==> src/rtl/mux2_rr_arbiter.sv <==
// Two-requester round-robin arbiter that owns the select of a 2:1 data mux.
// Only the select is registered; data passes from the owning requester to the sink with zero latency.
module mux2_rr_arbiter #(
    parameter int DW        = 8,
    parameter int MAX_BURST = 4
) (
    input  logic          clk,
    input  logic          rst,
    input  logic          in0_valid,
    input  logic [DW-1:0] in0_data,
    output logic          in0_ready,
    input  logic          in1_valid,
    input  logic [DW-1:0] in1_data,
    output logic          in1_ready,
    output logic          out_valid,
    output logic [DW-1:0] out_data,
    input  logic          out_ready,
    output logic          out_sel,
    output logic          busy
);

    localparam int CW = $clog2(MAX_BURST + 1);
    localparam logic [CW-1:0] LAST_BEAT = CW'(MAX_BURST - 1);

    typedef enum logic [1:0] {
        IDLE = 2'd0,
        OWN0 = 2'd1,
        OWN1 = 2'd2
    } state_t;

    state_t        state;
    state_t        state_next;
    logic          last_winner;
    logic          last_winner_next;
    logic [CW-1:0] beat_cnt;
    logic [CW-1:0] beat_cnt_next;
    logic          sel;
    logic          sel_next;
    logic          owner_valid;
    logic          transfer;

    always_ff @(posedge clk) begin
        if (rst) begin
            state       <= IDLE;
            last_winner <= 1'b1;
            beat_cnt    <= '0;
            sel         <= 1'b0;
        end else begin
            state       <= state_next;
            last_winner <= last_winner_next;
            beat_cnt    <= beat_cnt_next;
            sel         <= sel_next;
        end
    end

    always_comb begin
        state_next       = state;
        last_winner_next = last_winner;
        beat_cnt_next    = beat_cnt;
        sel_next         = sel;
        owner_valid      = 1'b0;
        in0_ready        = 1'b0;
        in1_ready        = 1'b0;

        case (state)
            IDLE: begin
                // Requester 0 wins unless requester 1 also asks and 0 won last time.
                if (in0_valid && (!in1_valid || last_winner)) begin
                    state_next       = OWN0;
                    sel_next         = 1'b0;
                    last_winner_next = 1'b0;
                    beat_cnt_next    = '0;
                end else if (in1_valid) begin
                    state_next       = OWN1;
                    sel_next         = 1'b1;
                    last_winner_next = 1'b1;
                    beat_cnt_next    = '0;
                end
            end
            OWN0: begin
                owner_valid = in0_valid;
                in0_ready   = out_ready;
            end
            OWN1: begin
                owner_valid = in1_valid;
                in1_ready   = out_ready;
            end
            default: state_next = IDLE;
        endcase

        transfer = owner_valid && out_ready;

        // Burst limit takes precedence over release; a stall holds everything.
        if (state != IDLE) begin
            if (transfer && (beat_cnt == LAST_BEAT)) begin
                state_next    = IDLE;
                beat_cnt_next = '0;
            end else if (!owner_valid) begin
                state_next    = IDLE;
                beat_cnt_next = '0;
            end else if (transfer) begin
                beat_cnt_next = beat_cnt + CW'(1);
            end
        end
    end

    assign out_valid = owner_valid;
    assign out_data  = owner_valid ? (sel ? in1_data : in0_data) : '0;
    assign out_sel   = sel;
    assign busy      = (state != IDLE);

endmodule

==> config.mk <==
export PLATFORM = asap7
export DESIGN_NAME = mux2_rr_arbiter
export DESIGN_NICKNAME = d
export VERILOG_FILES = /design/src/rtl/mux2_rr_arbiter.sv
export SDC_FILE = /design/constraint.sdc
export NUM_CORES = 1
export LEC_CHECK = 0
export ABC_AREA = 0
export CELL_PAD_IN_SITES_DETAIL_PLACEMENT = 0
export CELL_PAD_IN_SITES_GLOBAL_PLACEMENT = 2
export CORE_MARGIN = 0.5
export CORE_UTILIZATION = 32
export CORNER = WC
export DETAILED_ROUTE_END_ITERATION = 7
export DONT_BUFFER_PORTS = 1
export PLACE_DENSITY_LB_ADDON = 0.05
export SYNTH_ARGS = -nofsm -noshare
export SYNTH_HDL_FRONTEND = slang
export SYNTH_SLANG_ARGS = --single-unit
==> constraint.sdc <==
# times in ps, capacitances in fF
create_clock -name clk -period 470 [get_ports clk]
set_clock_uncertainty 10 [all_clocks]
set_input_delay 70.5 -clock clk [delete_from_list [all_inputs] [get_ports clk]]
set_output_delay 70.5 -clock clk [all_outputs]
set_load 3 [all_outputs]
==> results of run 1 <==
-- flip-flops by register name, summed over array words and instances, names as in the netlist --
signal	cells
out_sel	1
state	2
beat_cnt	3
last_winner	1
-- worst max-delay path by stage --
| stage | startpoint | endpoint | slack [ps] | cells past startpoint |
|---|---|---|---|---|
| floorplan | state[0] | state[1] | 97 | 5 |
| global placement | state[0] | state[1] | 77 | 4 |
| detailed placement | state[0] | state[1] | 75 | 4 |
| CTS | state[0] | out_data[6] | 15 | 3 |
| global route | state[0] | out_data[0] | 7 | 3 |
| finish | state[0] | out_data[1] | 22 | 3 |
-- power by group --
| group | switching [uW] | leakage (uW) | internal, uW | total [uW] |
|---|---|---|---|---|
| logic | 6.17 | 0.0790 | 6.14 | 12.4 |
| registers | 1.25 | 0.0192 | 15.0 | 16.3 |
| clock network | 5.20 | 0.00377 | 6.66 | 11.9 |
| total | 12.6 | 0.102 | 27.8 | 40.5 |
-- area by class of cell --
| class | instances | share of cell area |
|---|---|---|
| clock buffers | 4 | 0.03190 |
| repair buffers | 1 | 0.007974 |
| well taps | 36 | 0.1148 |
| flip-flops and latches | 7 | 0.2233 |
| multi-input cells | 54 | 0.5742 |
| inverters | 10 | 0.04785 |
-- what timing repair did --
item / 4_1_cts / 5_1_grt
endpoints found under the hold margin: 1 / 0
setup buffers: 0 / 0
hold buffers: 1 / 0
-- per-layer routing --
layer | wire [um] | track usage | vias up
M6 | 0 | 0 | 0
M1 | - | - | 253
M3 | 64 | 0.08991 | 46
M7 | 0 | 0 | -
M5 | 10 | 0.01621 | 0
M4 | 21 | 0.04843 | 24
M2 | 55 | 0.1188 | 301
-- kinds of logic after synthesis --
logic type | count (synthesis)
simple gates | 32
compound gates | 22
buf+inv | 13
flops | 7
-- layout by cell type (no fill, tap or decap) --
| cell | instances |
|---|---|
| NOR2x1 | 1 |
| OA211x2 | 3 |
| AND4x1 | 1 |
| DFFHQNx1 | 7 |
| OR5x1 | 1 |
| OA21x2 | 4 |
| OAI21x1 | 1 |
| INVx1 | 10 |
| AO22x1 | 1 |
| BUFx2 | 5 |
| AOI21x1 | 1 |
| AO21x1 | 10 |
| AND2x2 | 19 |
| AND3x1 | 6 |
| OR3x1 | 2 |
| AOI211x1 | 2 |
| AND2x4 | 1 |
| NAND2x1 | 1 |
-- cells in the mapped netlist (2+ instances only) --
| master | n |
|---|---|
| BUFx2 | 2 |
| OA21x2 | 4 |
| OA211x2 | 3 |
| OR3x1 | 2 |
| AO21x1 | 10 |
| DFFHQNx1 | 7 |
| AOI211x1 | 2 |
| AND2x2 | 19 |
| INVx1 | 10 |
| AND3x1 | 6 |
-- stage by stage --
step	cells	area, sq um	hold WS [ps]	setup slack [ps]
global placement	107	8.777	53.85	77.01
CTS	112	9.142	15.00	15.47
global route	112	9.142	15.03	6.951
finish	112	9.142	16.46	21.80
detailed placement	107	8.777	54.31	75.28
floorplan	74	8.019	53.50	96.76
==> run metrics, run 1 <==
cells along the critical path AND2x2 -> AO22x1 -> AND2x2; setup total negative slack 0 ps; Slew headroom 0.5073; Clock Pin Slew Worst Setup and Hold Paths 23 ps; Final GP Congestion 0.4929; CTS Sinks 7; RSZ-0062 raised after global routing false; Crit Path Class flop to output pin; fillers 141; Seq/Total Area, Yosys 0.2545; IO Pins 34; syn_area_per_cell 0.1084 sq um; Die W 6.005 um; Hold WC Path Type input port to flop; Cells after Synth 74; post-layout min period 448.2 ps; post-synthesis adder-cell area fraction 0; DP Wirelength 119.8 um; Crit path top cell by count AND2x2; Routed WL 151 um; die area 36.06 sq um; Clock Path Buffers 2; mapped cell area 8.019 sq um; Initial Utilization 0.3358; register area 2.041 sq um; Synthesized Nets 95; power per cell area 4431 nW/um^2; Main synth FF type DFFHQNx1; Synth area leaders DFFHQNx1 (25%), AND2x2 (21%), AO21x1 (11%); hold path start rst; cell family with most CP delay simple AND/OR/NAND/NOR gates; worst r2r path cells 4; final core utilization 0.3828; Seq cells post-synth 7; complex-gate fraction of the synthesized area 0.2927; period utilization 0.9536; root buf cell BUFx2; Worst EP required 390 ps; Congestion Overflow GR 0; Starting DRT DRC Count 5; post-synth top area share 0.2545; worst-path maximum fanout 13; Crit path largest cell delay 107 ps; DR pass1 iterations 2; Final Hold Fails 0; slowest CP cell DFFHQNx1; CP Launch Type flop; Die Y 6.005 um; Pleak 0.1020 uW; H-tree depth 1; Post-DRT Antenna Nets 0; Post-synth ARST share 0; post-synthesis simple-gate area fraction 0.3618; worst vdd ir 1.072 mV; # diodes 0; Critical Path AT 368 ps; CTS tree done; worst reg2reg startpoint state[0]; Synth cell types 19; ratio of cells with drive above 1 in the final layout 0.4211; largest net degree at the start of global routing 14; f_max 2231 MHz; WHS Endpoint out_sel; Hold Path Cell Cnt 2; DR WL/cell 1.348 um; Crit. End Element output pin; # rows 18; CTS resizes 0; Total Nets Final 98; FF-to-FF End state[1]; worst skew pair latency 55 ps; buffers and inverters on the worst path 0; DRC Markers 0; area added between synthesis and finish 14.00%; vias in the first global route 597; first-pass GRT wire length 238 um; Reg2Reg Setup Slack 77 ps; total power 40.51 uW; vias 624; Tightest Pin Transition 157.7 ps; post-synth top area cell DFFHQNx1; Syn. warnings 1; Vias/cell 5.571; area of the multi-input gates 5.249 sq um; CORE AREA 23.88 sq um; largest family of logic cells by synthesized area simple AND/OR/NAND/NOR gates; TritonCTS Buffers 3; All-Layer GR Usage 0.05469; max-cap violations 0; outcome completed; Final Slew Violations 0; final setup fails 0; xor/xnor cell area share of the yosys netlist 0; PortBufs 0
(Power assumes the default switching activity.)
==> inputs of run 2 (changes only) <==
- CTS_CLUSTER_SIZE: unset -> 8
- PLACE_DENSITY: unset -> 0.78
- PLACE_DENSITY_LB_ADDON: 0.05 -> unset
- clock period: 470 -> 440 ps (I/O delays scaled with it)
==> run 2 against run 1 <==
First-iteration DRC count shrank 60%. Sequential share of layout area decreased by 0.21 points. Combinational power rose by 14%. Sequential cell count unchanged. Critical path type unchanged. Critical endpoint is now out_data[6].
==> run metrics, run 2 (synthesized netlist as in run 1, its figures left out) <==
worst vdd ir 1.310 mV (+22%); Hold WC Path Type input port to flop; max-cap violations 0 (unchanged); area added between synthesis and finish 15.09%; Initial Utilization 0.3358 (unchanged); max reg flops 3 (unchanged); Congestion Overflow GR 0 (unchanged); CTS Sinks 7 (unchanged); largest net degree at the start of global routing 14 (unchanged); Starting DRT DRC Count 2 (-3); CORE AREA 23.88 sq um (unchanged); PortBufs 0 (unchanged); switching share of total power 0.3103 (-0.001270); post-layout min period 410.7 ps; H-tree depth 1 (unchanged); ratio of cells with drive above 1 in the final layout 0.4416 (+0.02051); vias in the first global route 644 (+7.9%); IO Pins 34 (unchanged); first-pass GRT wire length 242 um (+1.7%); top flop regs beat_cnt: 3 flops, state: 2 flops; Routed WL 150 um (-0.66%); Final Hold Fails 0 (unchanged); clock group share of total power 0.288 (-0.005); power per cell area 4714 nW/um^2 (+6.4%); Final GP Congestion 0.4732 (-4.0%); Net Sw Power 13.50 uW (+7.0%); Sequential Power Share 0.388 (-0.013); Post-DRT Antenna Nets 0 (unchanged); DR pass1 iterations 2 (unchanged); Clock Path Buffers 2 (unchanged); Pleak 0.1040 uW (+1.9%); Tightest Pin Transition 123.0 ps (-34.62 ps); most frequent cells in the layout AND2x2 (19), INVx1 (10), AO21x1 (10); Largest Register beat_cnt; Total Nets Final 99 (+1.0%); root buf cell BUFx2; Worst EP required 364 ps (-26 ps); # diodes 0 (unchanged); worst-path maximum fanout 13 (unchanged); Slew headroom 0.6155 (+0.1082); CP Launch Type flop; Comb pwr share 0.323 (+0.017); Crit Path Class flop to output pin; fillers 145 (+2.8%); worst skew pair latency 55 ps (about the same); Die W 6.005 um (unchanged); die area 36.06 sq um (unchanged); final std cells w/o fill 113 (+0.89%); DR WL/cell 1.327 um (-1.5%); Clock Pin Slew Worst Setup and Hold Paths 22 ps (about the same); Crit. End Element output pin; f_max 2435 MHz; TritonCTS Buffers 3 (unchanged); setup total negative slack 0 ps (unchanged); internal cell power 29.91 uW (+7.6%); Final Slew Violations 0 (unchanged); Post-CTS Repair Setup Buffers 0 (unchanged); # rows 18 (unchanged); Critical Path AT 335 ps (-33 ps); final setup fails 0 (unchanged); Vias/cell 5.690 (+2.1%); final core utilization 0.3864 (+0.003663); commonest non-fill, non-tap cell in the layout AND2x2; CTS tree done; All-Layer GR Usage 0.05307 (-0.001623); outcome completed; RSZ-0062 raised after global routing false; vias 643 (+3.0%); period utilization 0.9335; DP Wirelength 124.7 um (+4.1%); cell count after placement 108 (+0.93%); DRC Markers 0 (unchanged); Die Y 6.005 um (unchanged)
## run 2: cell count changes in the layout (fill, tap and decap cells not counted), sizes merged
cell / before / now
BUF: 5 / 6
## run 2: path summary, 6_finish.rpt
| kind | from | end | slack [ps] | cells past startpoint |
|---|---|---|---|---|
| worst max-delay path | state[0] | out_data[6] | 29 | 3 |
| worst min-delay path | rst | out_sel | 12 | 2 |
| worst max register to register | state[0] | state[1] | 79 | 4 |
| worst min register to register | beat_cnt[2] | beat_cnt[2] | 84 | 2 |
## run 2: power groups by stage
stage | Clock (uW) | Combinational, uW | Sequential, uW
after global placement | 0 | 13.9 | 17.4
after detailed placement | 0 | 13.9 | 17.4
final | 12.5 | 14.1 | 16.9
after global routing | 13.4 | 14.8 | 17.0
after CTS | 12.7 | 14.2 | 16.9
after floorplan | 0 | 13.5 | 17.2
## run 2: what timing repair did
action | 4_1_cts | 5_1_grt
hold endpoints to repair | 1 | 0
hold buffers | 1 | 0
setup endpoints to repair | 8 | 0
resized for setup | 1 | 0
## run 2: final cells by class
type | instances | area (sq um) | area share
Clock buffer | 4 | 0.2916 | 0.03160
Inverter | 10 | 0.4374 | 0.04739
Multi-Input combinational cell | 54 | 5.263 | 0.5703
Sequential cell | 7 | 2.041 | 0.2212
Tap cell | 36 | 1.050 | 0.1137
Timing Repair Buffer | 2 | 0.1458 | 0.01580
## run 2: critical path, cell delays in order (launching register included)
cell and delay [ps]:
DFFHQNx1 107, AND2x2 49, AO22x2 66, AND2x2 56
## run 2: per-layer routing
metal  global-route usage  wire (um)  part of all wire
M7                      0          0                 0
M2                 0.1085         57              0.38
M3                 0.1000         64              0.43
M6                      0          0                 0
M4                0.03995         17              0.11
M5                0.01372         11             0.073
## run 2: metrics by stage
stage               total power (uW)  cell area, sq um  setup WS, ps  hold WS, ps
floorplan                      30.75             8.019         66.76        49.00
global placement               31.24             8.850         50.64        49.89
detailed placement             31.33             8.850         45.42        49.41
CTS                            43.84             9.229         27.62        11.83
global route                   45.23             9.229         14.52        8.528
finish                         43.51             9.229         29.26        12.24
